### src/rtl/bram_fifo_ctrl_8.sv
// Byte FIFO controller around a 2k x 8 dual-port RAM with a 2-entry output skid buffer.
// Optional sticky error flags err_ovf/err_unf are compiled in with FIFO_ERR_FLAGS_EN.
module bram_fifo_ctrl_8 #(
    parameter int ADDR_W       = 11,
    parameter int DATA_W       = 8,
    parameter int AFULL_THRESH = 1920
) (
    input  logic              clk,
    input  logic              reset,
    input  logic              in_valid,
    output logic              in_ready,
    input  logic [DATA_W-1:0] in_data,
    output logic              out_valid,
    input  logic              out_ready,
    output logic [DATA_W-1:0] out_data,
    output logic              bram_we,
    output logic [ADDR_W-1:0] bram_a,
    output logic [DATA_W-1:0] bram_di,
    output logic [ADDR_W-1:0] bram_dpra,
    input  logic [DATA_W-1:0] bram_dpo,
    output logic              almost_full,
    output logic              empty
`ifdef FIFO_ERR_FLAGS_EN
    ,
    output logic              err_ovf,
    output logic              err_unf
`endif
);

    localparam logic [ADDR_W:0] DEPTH = {1'b1, {ADDR_W{1'b0}}};
    localparam logic [ADDR_W:0] AFULL = (ADDR_W+1)'(AFULL_THRESH);

    logic [ADDR_W-1:0] wr_ptr;
    logic [ADDR_W-1:0] rd_ptr;
    logic [ADDR_W:0]   ram_count;
    logic              rd_pend;
    logic [1:0]        buf_count;
    logic [DATA_W-1:0] buf0;
    logic [DATA_W-1:0] buf1;
    logic              wr_en;
    logic              rd_en;
    logic              pop;
    logic [2:0]        buf_proj;

    assign in_ready    = ~reset & (ram_count < DEPTH);
    assign wr_en       = in_valid & in_ready;
    assign bram_we     = wr_en;
    assign bram_a      = wr_ptr;
    assign bram_di     = in_data;
    assign bram_dpra   = rd_ptr;

    assign out_valid   = (buf_count != 2'd0);
    assign out_data    = buf0;
    assign pop         = out_valid & out_ready;
    assign almost_full = (ram_count >= AFULL);
    assign empty       = (ram_count == '0) & ~rd_pend & (buf_count == 2'd0);

    // Occupancy the buffer will have once the in-flight read lands; never issue past 2.
    assign buf_proj = {1'b0, buf_count} + {2'b00, rd_pend} - {2'b00, pop};
    assign rd_en    = (ram_count != '0) & (buf_proj <= 3'd1);

    always_ff @(posedge clk or posedge reset) begin
        if (reset) begin
            wr_ptr    <= '0;
            rd_ptr    <= '0;
            ram_count <= '0;
            rd_pend   <= 1'b0;
        end else begin
            if (wr_en) wr_ptr <= wr_ptr + 1'b1;
            if (rd_en) rd_ptr <= rd_ptr + 1'b1;
            rd_pend <= rd_en;
            case ({wr_en, rd_en})
                2'b10:   ram_count <= ram_count + 1'b1;
                2'b01:   ram_count <= ram_count - 1'b1;
                default: ram_count <= ram_count;
            endcase
        end
    end

    // RAM read data arrives one cycle after issue and is pushed straight into the buffer.
    always_ff @(posedge clk or posedge reset) begin
        if (reset) begin
            buf_count <= 2'd0;
            buf0      <= '0;
            buf1      <= '0;
        end else begin
            case ({rd_pend, pop})
                2'b10: begin
                    if (buf_count == 2'd0) buf0 <= bram_dpo;
                    else                   buf1 <= bram_dpo;
                    buf_count <= buf_count + 2'd1;
                end
                2'b01: begin
                    buf0      <= buf1;
                    buf_count <= buf_count - 2'd1;
                end
                2'b11: begin
                    if (buf_count == 2'd1) begin
                        buf0 <= bram_dpo;
                    end else begin
                        buf0 <= buf1;
                        buf1 <= bram_dpo;
                    end
                end
                default: buf_count <= buf_count;
            endcase
        end
    end

`ifdef FIFO_ERR_FLAGS_EN
    always_ff @(posedge clk or posedge reset) begin
        if (reset) begin
            err_ovf <= 1'b0;
            err_unf <= 1'b0;
        end else begin
            if (in_valid & ~in_ready)           err_ovf <= 1'b1;
            if (out_ready & ~out_valid & empty) err_unf <= 1'b1;
        end
    end
`endif

endmodule
### config.mk
export PLATFORM = ihp-sg13g2
export DESIGN_NAME = bram_fifo_ctrl_8
export DESIGN_NICKNAME = d
export VERILOG_FILES = /design/src/rtl/bram_fifo_ctrl_8.sv
export SDC_FILE = /design/constraint.sdc
export NUM_CORES = 1
export LEC_CHECK = 0
export BUFFER_PORTS_ARGS = -buffer_cell sg13g2_buf_2
export CAP_MARGIN = 30
export CORE_UTILIZATION = 43
export DETAILED_ROUTE_END_ITERATION = 8
export PLACE_DENSITY = 0.69
export SLEW_MARGIN = 10
export SYNTH_ARGS = -nofsm -noshare
export SYNTH_HDL_FRONTEND = slang
export SYNTH_SLANG_ARGS = --single-unit
### constraint.sdc
create_clock -name clk -period 1.29 [get_ports clk]
set_input_delay 0.129 -clock clk [delete_from_list [all_inputs] [get_ports clk]]
set_output_delay 0.129 -clock clk [all_outputs]
set_load 0.005 [all_outputs]
==> out/qor.csv, run 1 <==
stage,metric,value,unit
synthesis,Syn Nets,276,
drt,residual DRC count,0,
critical_path,startpoint class of the critical path,flop,
layout,FILL cells,617,
timing,period utilisation layout,99.3,%
grt,vias in the first global route,2085,
timing,min Tclk post-route,1.28,ns
timing,fmax,0.780,GHz
power,P_sw,1500,uW
floorplanning,# IOs,63,
floorplanning,Die W,140,um
critical_path,reg-to-reg endpoint,ram_count[4],
drt,wire length per cell,23.7,um
power,Comb power frac,31.7,%
timing,max_slew headroom,90.6,%
synthesis,Synth Cell Area,4760,um2
floorplanning,Well Taps,0,
clocking,H-tree Lvls,3,
critical_path,Critical Path Most Common Cell,or4_1,
critical_path,Worst Setup Path Type,flop to flop,
critical_path,Worst R2R Path Depth,7,
power,power per cell area,1050,nW/um2
critical_path,Worst Setup End Kind,flop,
drt,DR vias,1969,
critical_path,reg2reg start,ram_count[2],
clocking,sinks on the clock net,53,
layout,# diodes,0,
layout,Finished Layout Cells,333,
power,worst vdd ir,15.5,mV
layout,most frequent cells in the layout,"51 x dfrbpq_1, 51 x buf_2, 30 x xnor2_1",
grt,GRT Total Usage,5.69,%
drt,Final ANT Viol Nets,0,
timing,clk_skew,0.00827,ns
grt,first-pass GRT wire length,12700,um
critical_path,CP Launch Point,ram_count[2],
grt,global route overflow,0,
synthesis,compound-cell area share of the yosys netlist,6.17,%
critical_path,"setup slack, reg-to-reg",0.009,ns
floorplanning,Rows,27,
critical_path,Crit path largest cell delay,0.25,ns
hold_path,worst hold start,bram_dpo[5],
floorplanning,Starting Density,44.6,%
placed_design,Final Wtd Congestion,0.491,
drt,Iter 0 DRT Violations,141,
timing,Fin Hold WS,0.102,ns
clocking,CTS tree,done,
clocking,clock tree buffer depth,2,
synthesis,xor and xnor fraction of the mapped netlist area,10.7,%
critical_path,CP Max Fanout,4,
power,Switching Share,25.8,%
floorplanning,Die Span Y,140,um
clocking,"Clk Latency, worst-skew pair",0.24,ns
timing,final hold vios,0,
power,Pleak,0.349,uW
hold_path,Hold Path End,buf1[5],
timing,Worst-Margin Slew,0.235,ns
timing,pins over their fanout limit,0,
power,P_int,4300,uW
synthesis,Synth Register Bits,53,
drt,Via density,5.91,
floorplanning,Die ar.,19700,um2
clocking,CTS Hold Bufs,0,
placed_design,Detailed Place HPWL,6070,um
power,Seq pwr share,57.7,%
clocking,TritonCTS buffer count,9,
clocking,"Reg clk slew, reported paths",0.05,ns
drt,drt total wl,7890,um
job,Max Cap Viol,0,
synthesis,Synth Area per Inst,18.6,um2
placed_design,Buffers on Ports,46,
synthesis,main combinational cell family by area after synthesis,simple AND/OR/NAND/NOR gates,
drt,DR pass1 iterations,4,
power,power share of the clock group,10.6,%
clocking,clk root buf,buf_4,
timing,endpoints failing setup,0,
layout,share of layout cells above drive strength 1,22.5,%
synthesis,Synth Instances,256,
critical_path,Critical Path RT,1.40,ns
layout,area grow syn2layout,15.9,%
critical_path,slowest CP cell,or4_1,
synthesis,Synth Warn #,1,
synthesis,Yosys cell types,30,
grt,largest net degree at the start of global routing,9,
synthesis,mux share of post-synthesis cell area,4.58,%
placed_design,dpl cells,315,
grt,initial antenna violation count,0,
timing,"Slew Viols, Final",0,
critical_path,data arrival time of the critical path,1.39,ns
floorplanning,core area,10700,um2
hold_path,worst min-delay path class,primary input to flop,
synthesis,post-synthesis sequential area ratio,54.6,%
run_status,run status,"finished, final reports clean",
timing,RSZ-0062 raised after global routing,true,
critical_path,critical-path cell list,"or4_1, or4_1, nand3_1, buf_4, inv_8, o21ai_1, xnor2_1",
layout,Final nets,352,
synthesis,simple-gate share of the synthesized area,19.4,%
hold_path,Hold Crit Depth,2,
## cell families (layout without fill, tap and decap cells)
| logic type | count (synthesis) | after routing |
|---|---|---|
| flops | 53 | 53 |
| xor+xnor | 35 | 35 |
| compound gates | 31 | 31 |
| simple gates | 97 | 97 |
| buf+inv | 28 | 105 |
| mux | 12 | 12 |
## power groups by stage
stage / registers (uW) / clock network (uW) / logic, uW
3_5_place_dp: 3370 / 0 / 1730
5_1_grt: 3410 / 701 / 2040
3_3_place_gp: 3360 / 0 / 1710
4_1_cts: 3340 / 637 / 1770
2_1_floorplan: 3390 / 0 / 1150
6_report: 3350 / 617 / 1840
## cell type report
type	instances	area (um2)	share of cell area, %
clock buffers	9	131	2.37
clock inverters	3	16.3	0.296
inverters	11	74.4	1.35
multi-input cells	175	1960	35.5
flip-flops and latches	53	2600	47.2
repair buffers	82	735	13.3
## timing repair
item	4_1_cts	5_1_grt
pin swaps	2	7
endpoints found under the setup margin	4	16
gates resized for setup	0	9
setup buffers	3	4
## sequential cells by signal, indices dropped and copies added, names as in the netlist
register	cells
bram_a	11
rd_pend	1
ram_count	12
buf_count	2
bram_dpra	11
buf1	8
out_data	8
## worst max path at each step
| stage | endpoint | slack (ns) | depth (start not counted) |
|---|---|---|---|
| final | ram_count[4] | 0.009 | 7 |
| after global routing | ram_count[4] | -0.07 | 7 |
| after CTS | empty | -0.01 | 4 |
| after detailed placement | ram_count[10] | -0.0006 | 6 |
| after global placement | ram_count[9] | 0.03 | 6 |
| after floorplan | bram_a[0] | 0.03 | 1 |
## synthesized netlist by cell type
master / count / share of area, %
a22oi_1: 7 / 1.6
or3_1: 1 / 0.27
nor4_1: 3 / 0.69
dfrbpq_1: 53 / 55
or4_1: 3 / 0.92
xor2_1: 5 / 1.5
mux2_1: 12 / 4.6
xnor2_1: 30 / 9.2
nand4_1: 7 / 1.6
nor2b_1: 3 / 0.57
nor2_2: 1 / 0.23
o21ai_1: 12 / 2.3
or4_2: 1 / 0.34
inv_1: 10 / 1.1
buf_8: 1 / 0.50
inv_8: 1 / 0.38
or3_2: 1 / 0.31
and3_1: 6 / 1.6
nand2_1: 11 / 1.7
and4_1: 3 / 0.92
a21oi_1: 12 / 2.3
nand3_1: 12 / 2.3
nand2b_1: 12 / 2.3
buf_1: 15 / 2.3
and2_1: 5 / 0.95
nor3_1: 8 / 1.5
or2_1: 1 / 0.19
buf_4: 1 / 0.31
nand2_2: 2 / 0.46
nor2_1: 17 / 2.6
## critical path, delay by kind of cell (launching register included)
family | cells | cell delay, ns
XOR/XNOR | 1 | 0.13
buffers and inverters | 2 | 0.16
AO/OA/AOI/OAI | 1 | 0.12
flip-flops | 1 | 0.20
AND/OR/NAND/NOR | 3 | 0.55
## routing by layer
metal	global-route usage, %	wire length [um]
Metal3	9.32	3720
Metal2	14.0	4070
Metal4	0.0238	94
Metal5	0	0
## stage by stage
step | setup TNS (ns) | total power (uW) | setup WS (ns) | instance area (um2) | utilization, %
after floorplan | 0 | 4550 | 0.0252 | 4760 | -
after global placement | 0 | 5070 | 0.0349 | 5270 | 49.4
after detailed placement | -0.000580 | 5100 | -0.000580 | 5270 | 49.4
after CTS | -0.00950 | 5750 | -0.00950 | 5450 | 51.0
after global routing | -0.341 | 6140 | -0.0704 | 5510 | 51.6
final | 0 | 5800 | 0.00873 | 5510 | 51.6
No activity file was read; power rests on OpenSTA's default activity.
==> run 2: changes to the inputs <==
- ABC_AREA: default -> 1
- ABC_CLOCK_PERIOD_IN_PS: default -> 1290
- CTS_BUF_LIST: default -> sg13g2_buf_2
==> out/qor.csv, run 2 <==
stage,metric,value,unit,change
timing,Worst-Margin Slew,0.225,ns,was 0.235 ns
synthesis,"top cells by area, synth","dfrbpq_1 52%, xnor2_1 7.0%, nand2_1 5.8%, o21ai_1 5.6%, inv_1 5.1%",,"was dfrbpq_1 55%, xnor2_1 9.2%, mux2_1 4.6%, nor2_1 2.6%, buf_1 2.3%"
timing,"Slew Viols, Final",0,,unchanged
synthesis,Yosys top cell area share,52.0,%,was 54.6%
hold_path,worst min-delay path class,primary input to flop,,unchanged
synthesis,Synth Register Bits,53,,unchanged
clocking,clk root buf,buf_2,,was buf_4
layout,share of layout cells above drive strength 1,28.1,%,was 22.5%
synthesis,post-synthesis sequential area ratio,52.0,%,was 54.6%
synthesis,"area leader, netlist",dfrbpq_1,,unchanged
timing,min Tclk post-route,1.55,ns,was 1.28 ns
timing,max_slew headroom,91.0,%,was 90.6%
drt,Via density,5.20,,was 5.91
critical_path,data arrival time of the critical path,1.70,ns,was 1.39 ns
power,worst vdd ir,13.9,mV,was 15.5 mV
critical_path,Worst Setup End Kind,flop,,unchanged
clocking,CTS Hold Bufs,0,,unchanged
drt,DR pass1 iterations,4,,unchanged
run_status,run status,"finished, violations left",,"was finished, final reports clean"
floorplanning,Rows,28,,was 27
grt,vias in the first global route,2514,,was 2085
grt,largest net degree at the start of global routing,9,,unchanged
critical_path,"setup slack, reg-to-reg",-0.26,ns,was 0.009 ns
drt,wire length per cell,18.8,um,was 23.7 um
synthesis,Syn Nets,346,,was 276
synthesis,Synth Instances,326,,was 256
floorplanning,Die Span Y,143,um,was 140 um
synthesis,most frequent cells after synthesis,"53 x dfrbpq_1, 47 x inv_1, 40 x nand2_1",,"was 53 x dfrbpq_1, 30 x xnor2_1, 17 x nor2_1"
grt,global route overflow,0,,unchanged
floorplanning,Starting Density,43.9,%,was 44.6%
drt,routed wl Metal4,226,um,was 94 um
layout,FILL cells,643,,was 617
placed_design,Detailed Place HPWL,6840,um,was 6070 um
timing,endpoints failing setup,9,,was 0
synthesis,dominant synthesized flop cell,dfrbpq_1,,unchanged
floorplanning,# IOs,63,,unchanged
grt,first-pass GRT wire length,14400,um,was 12700 um
synthesis,Synth Area per Inst,15.3,um2,was 18.6 um2
critical_path,Worst Setup Path Type,flop to flop,,unchanged
floorplanning,Die ar.,20400,um2,was 19700 um2
clocking,H-tree Lvls,3,,unchanged
timing,final hold vios,0,,unchanged
critical_path,CP Max Fanout,7,,was 4
power,total power,7700,uW,was 5800 uW
synthesis,most frequent cell after synthesis,dfrbpq_1,,unchanged
placed_design,Buffers on Ports,46,,unchanged
drt,routed length on Metal2,4860,um,was 4070 um
clocking,"Reg clk slew, reported paths",0.09,ns,was 0.05 ns
timing,Fin Hold WS,0.0475,ns,was 0.102 ns
floorplanning,Die W,143,um,was 140 um
layout,most frequent cells in the layout,"73 x buf_1, 71 x buf_2, 48 x inv_1",,"was 51 x dfrbpq_1, 51 x buf_2, 30 x xnor2_1"
drt,Metal3 wire length,3710,um,was 3720 um
clocking,CTS tree,done,,unchanged
drt,DR vias,2428,,was 1969
timing,fmax,0.643,GHz,was 0.780 GHz
layout,max reg flops,12,,unchanged
timing,setup ws final,-0.264,ns,was 0.00873 ns
layout,area grow syn2layout,26.7,%,was 15.9%
floorplanning,Well Taps,0,,unchanged
critical_path,Critical Path RT,1.43,ns,was 1.40 ns
job,Max Cap Viol,0,,unchanged
layout,register area,2620,um2,was 2600 um2
drt,drt total wl,8800,um,was 7890 um
clocking,"Clk Latency, worst-skew pair",0.27,ns,was 0.24 ns
critical_path,startpoint class of the critical path,flop,,unchanged
layout,# diodes,0,,unchanged
placed_design,Final Wtd Congestion,0.473,,was 0.491
timing,pins over their fanout limit,0,,unchanged
timing,period utilisation layout,120,%,was 99.3%
timing,RSZ-0062 raised after global routing,true,,unchanged
clocking,TritonCTS buffer count,9,,unchanged
layout,"Most flops, register",ram_count,,unchanged
power,Pleak,0.348,uW,was 0.349 uW
drt,Final ANT Viol Nets,0,,unchanged
layout,"commonest non-fill, non-tap cell in the layout",buf_1,,
synthesis,Yosys cell types,25,,was 30
clocking,clock tree buffer depth,2,,unchanged
synthesis,Synth Warn #,1,,unchanged
layout,Final nets,482,,was 352
run_status,failing checks,negative setup slack,,
power,power per cell area,1220,nW/um2,was 1050 nW/um2
clocking,sinks on the clock net,53,,unchanged
grt,GRT Total Usage,6.07,%,was 5.69%
grt,initial antenna violation count,0,,unchanged
layout,Multi-input gate area,2080,um2,was 1960 um2
timing,clk_skew,0.0148,ns,was 0.00827 ns
drt,Iter 0 DRT Violations,66,,was 141
drt,residual DRC count,0,,unchanged
floorplanning,core area,11400,um2,was 10700 um2
synthesis,Synth Cell Area,5000,um2,was 4760 um2
[run 2: path summary, 6_finish.rpt]
| check | cells after the start | start | to |
|---|---|---|---|
| min | 3 | bram_dpo[1] | buf1[1] |
| min reg2reg | 1 | bram_dpra[10] | bram_dpra[10] |
| min in group asynchronous | 2 | reset | bram_dpra[2] |
| max | 19 | buf_count[0] | ram_count[10] |
| max reg2reg | 19 | buf_count[0] | ram_count[10] |
| max in group asynchronous | 4 | reset | ram_count[10] |
[run 2: final cells by class]
type | count | share of cell area (%)
repair buffers | 137 | 18.8
clock inverters | 3 | 0.258
clock buffers | 13 | 1.86
flip-flops and latches | 53 | 41.3
multi-input cells | 209 | 32.9
inverters | 52 | 4.90
[run 2: per-stage QoR]
stage	worst slack (ns)	instance area [um2]	cells	util, %	setup TNS [ns]
5_1_grt	-0.448	6330	467	55.6	-3.05
3_5_place_dp	-0.234	5980	441	52.5	-1.61
2_1_floorplan	-0.153	5010	326	-	-0.457
4_1_cts	-0.244	6200	463	54.5	-1.40
6_report	-0.264	6330	467	55.6	-1.52
3_3_place_gp	-0.195	5980	441	52.5	-1.24
[run 2: cell families after synthesis]
group / share of synthesized area (%)
xor gates and xnor gates: 9.30
buffers and inverters: 8.50
DFF: 52.0
AOI/OAI and AO/OA: 10.9
and+or+nand+nor: 19.4
[run 2: layer usage]
layer	GRT usage (%)	share of wire (%)	vias to the layer above
Metal2	15.5	55	1040
Metal3	9.40	42	46
Metal4	0.0912	2.6	2
Metal5	0	0.034	-
Metal1	-	-	1340
[run 2: what timing repair did]
| action | in CTS | in global routing |
|---|---|---|
| hold endpoints to repair | 0 | 0 |
| cloned | 0 | 0 |
| resized for setup | 13 | 25 |
| setup endpoints to repair | 13 | 20 |
| setup buffers | 8 | 8 |
| pin swaps | 6 | 19 |
[run 2: power breakdown]
group	total, uW	internal, uW	switching [uW]
sequential	3520	3260	265
clock	568	205	363
combinational	3610	1720	1900
[run 2: critical path, cell delays in order (launching register included)]
cell and delay [ns]:
dfrbpq_2 0.21, inv_4 0.03, nand2_2 0.04, nand2_2 0.03, nand2_2 0.04, nand2_2 0.04
nand3_1 0.10, buf_8 0.12, nor2_2 0.07, a21oi_2 0.05, nand2_2 0.04, nand3_1 0.10
nand2_2 0.05, nand3_1 0.13, nand2_2 0.07, nand2_2 0.05, buf_2 0.09, nand2_2 0.03
a21oi_2 0.05, a22oi_1 0.08
==> run 3: changes to the inputs <==
- CORE_UTILIZATION: 43 -> 51
- PLACE_DENSITY: 0.69 -> 0.79
==> out/qor.csv, run 3 (synthesis gave the netlist of run 2 again) <==
stage,metric,value,unit,change
run_status,run status,"finished, violations left",,unchanged
run_status,failing checks,negative setup slack,,unchanged
floorplanning,# IOs,63,,unchanged
layout,Finished Layout Cells,462,,was 467
placed_design,Buffers on Ports,46,,unchanged
clocking,TritonCTS buffer count,9,,unchanged
placed_design,Detailed Place HPWL,7050,um,was 6840 um
timing,setup tns final,-1.62,ns,was -1.52 ns
grt,largest net degree at the start of global routing,9,,unchanged
drt,Iter 0 DRT Violations,159,,was 66
grt,first-pass GRT wire length,14900,um,was 14400 um
critical_path,critical-path cell list,"inv_4, nand2_2, nand2_2, nand2_2, nand2_2, nand3_1, buf_8, nor2_2, a21oi_2, nand2_2, nand3_1, nand2_2, nand3_1, nand2_2, nand2_2, buf_2, nand2_2, a21oi_2, a22oi_1",,unchanged
placed_design,placed inst area,5970,um2,was 5980 um2
drt,DR pass1 iterations,4,,unchanged
power,Pleak,0.223,uW,was 0.348 uW
hold_path,worst min-delay path class,primary input to flop,,unchanged
grt,initial antenna violation count,0,,unchanged
drt,wire length per cell,19.5,um,was 18.8 um
timing,period utilisation layout,119,%,was 120%
floorplanning,core area,9300,um2,was 11400 um2
critical_path,Crit path largest cell delay,0.22,ns,was 0.21 ns
grt,vias in the first global route,2545,,was 2514
power,power per cell area,1230,nW/um2,was 1220 nW/um2
layout,share of layout cells above drive strength 1,27.1,%,was 28.1%
critical_path,data arrival time of the critical path,1.67,ns,was 1.70 ns
floorplanning,Starting Density,53.7,%,was 43.9%
layout,# diodes,0,,unchanged
floorplanning,Well Taps,0,,unchanged
placed_design,Final Wtd Congestion,0.490,,was 0.473
timing,clk_skew,0.0172,ns,was 0.0148 ns
timing,Worst-Margin Slew,0.224,ns,was 0.225 ns
critical_path,startpoint class of the critical path,flop,,unchanged
floorplanning,Rows,25,,was 28
floorplanning,Die ar.,18000,um2,was 20400 um2
job,Max Cap Viol,0,,unchanged
timing,pins over their fanout limit,0,,unchanged
drt,Via density,5.29,,was 5.20
critical_path,Critical Path RT,1.42,ns,was 1.43 ns
layout,max reg flops,12,,unchanged
clocking,CTS tree,done,,unchanged
critical_path,Critical Path Most Common Cell,nand2_2,,unchanged
layout,"Most flops, register",ram_count,,unchanged
timing,fmax,0.650,GHz,was 0.643 GHz
clocking,sinks on the clock net,53,,unchanged
layout,most frequent cells in the layout,"72 x buf_1, 68 x buf_2, 47 x inv_1",,"was 73 x buf_1, 71 x buf_2, 48 x inv_1"
timing,endpoints failing setup,10,,was 9
floorplanning,Die W,134,um,was 143 um
layout,register area,2610,um2,was 2620 um2
grt,global route overflow,0,,unchanged
grt,GRT Total Usage,7.27,%,was 6.07%
timing,RSZ-0062 raised after global routing,true,,unchanged
power,worst vdd ir,40.2,mV,was 13.9 mV
layout,"commonest non-fill, non-tap cell in the layout",buf_1,,unchanged
drt,residual DRC count,0,,unchanged
drt,Final ANT Viol Nets,0,,unchanged
critical_path,CP Max Fanout,7,,unchanged
layout,Final nets,477,,was 482
layout,area grow syn2layout,25.3,%,was 26.7%
critical_path,Worst Setup Path Type,flop to flop,,unchanged
placed_design,dpl cells,441,,unchanged
timing,final hold vios,0,,unchanged
critical_path,slowest CP cell,dfrbpq_2,,unchanged
layout,Multi-input gate area,2080,um2,about the same
critical_path,Worst Setup End Kind,flop,,unchanged
timing,max_slew headroom,91.1,%,was 91.0%
critical_path,"CP delay by family, top",simple AND/OR/NAND/NOR gates,,unchanged
clocking,clk root buf,buf_2,,unchanged
clocking,"Reg clk slew, reported paths",0.09,ns,about the same
timing,min Tclk post-route,1.54,ns,was 1.55 ns
layout,FILL cells,489,,was 643
critical_path,worst path bufs/invs,3,,unchanged
timing,setup ws final,-0.249,ns,was -0.264 ns
layout,final instance area,6260,um2,was 6330 um2
clocking,clock tree buffer depth,2,,unchanged
power,total power,7680,uW,was 7700 uW
clocking,H-tree Lvls,3,,unchanged
clocking,"Clk Latency, worst-skew pair",0.26,ns,was 0.27 ns
drt,DR vias,2446,,was 2428
floorplanning,Die Span Y,134,um,was 143 um
timing,"Slew Viols, Final",0,,unchanged
drt,drt total wl,9000,um,was 8800 um
==> run 3: changes by cell type in the layout (fill, tap and decap cells not counted), sizes merged <==
| cell | previous run | this run |
|---|---|---|
| buf | 150 | 145 |
==> run 3: stage by stage <==
stage	util [%]	hold slack, ns	setup slack (ns)
floorplan	-	0.251	-0.153
global placement	64.2	0.258	-0.193
detailed placement	64.2	0.258	-0.237
CTS	66.7	0.0420	-0.274
global route	67.3	0.0318	-0.441
finish	67.3	0.0652	-0.249
==> run 3: worst paths after layout <==
| check | startpoint | to | slack, ns | depth (start not counted) |
|---|---|---|---|---|
| setup / recovery | buf_count[0] | ram_count[10] | -0.25 | 19 |
| hold / removal | bram_dpo[7] | buf1[7] | 0.07 | 3 |
| setup reg to reg | buf_count[0] | ram_count[10] | -0.25 | 19 |
| hold reg to reg | bram_a[10] | bram_a[10] | 0.29 | 1 |
| max in group asynchronous | reset | bram_a[3] | 0.73 | 4 |
| min in group asynchronous | reset | buf1[0] | 0.22 | 2 |
==> run 3: area by class of cell <==
cell class	count	share of cell area [%]
sequential	53	41.7
multi-input combinational	209	33.2
timing repair buffer	132	18.1
inverter	52	4.93
clock buffer	13	1.88
clock inverter	3	0.261
==> run 3: power by group <==
part / total, uW / switching, uW / internal [uW]
Sequential: 3530 / 275 / 3250
Combinational: 3600 / 1930 / 1670
Clock: 551 / 347 / 205
==> run 3: worst min-delay path: stages <==
cell and delay (ns):
buf_2 0.06, inv_1 0.05, o21ai_1 0.06
==> run 3: routing by layer <==
| layer | global-route usage [%] | vias up | wire (um) |
|---|---|---|---|
| Metal1 | - | 1328 | - |
| Metal2 | 19.7 | 1053 | 5120 |
| Metal3 | 10.4 | 59 | 3530 |
| Metal4 | 0.158 | 6 | 304 |
| Metal5 | 0 | - | 41 |
==> run 3: what timing repair did <==
action,CTS,global route
endpoints found under the setup margin,15,30
hold endpoints to repair,0,0
resized for setup,20,14
setup buffers,6,1
hold buffers,0,0
pin swaps,7,8
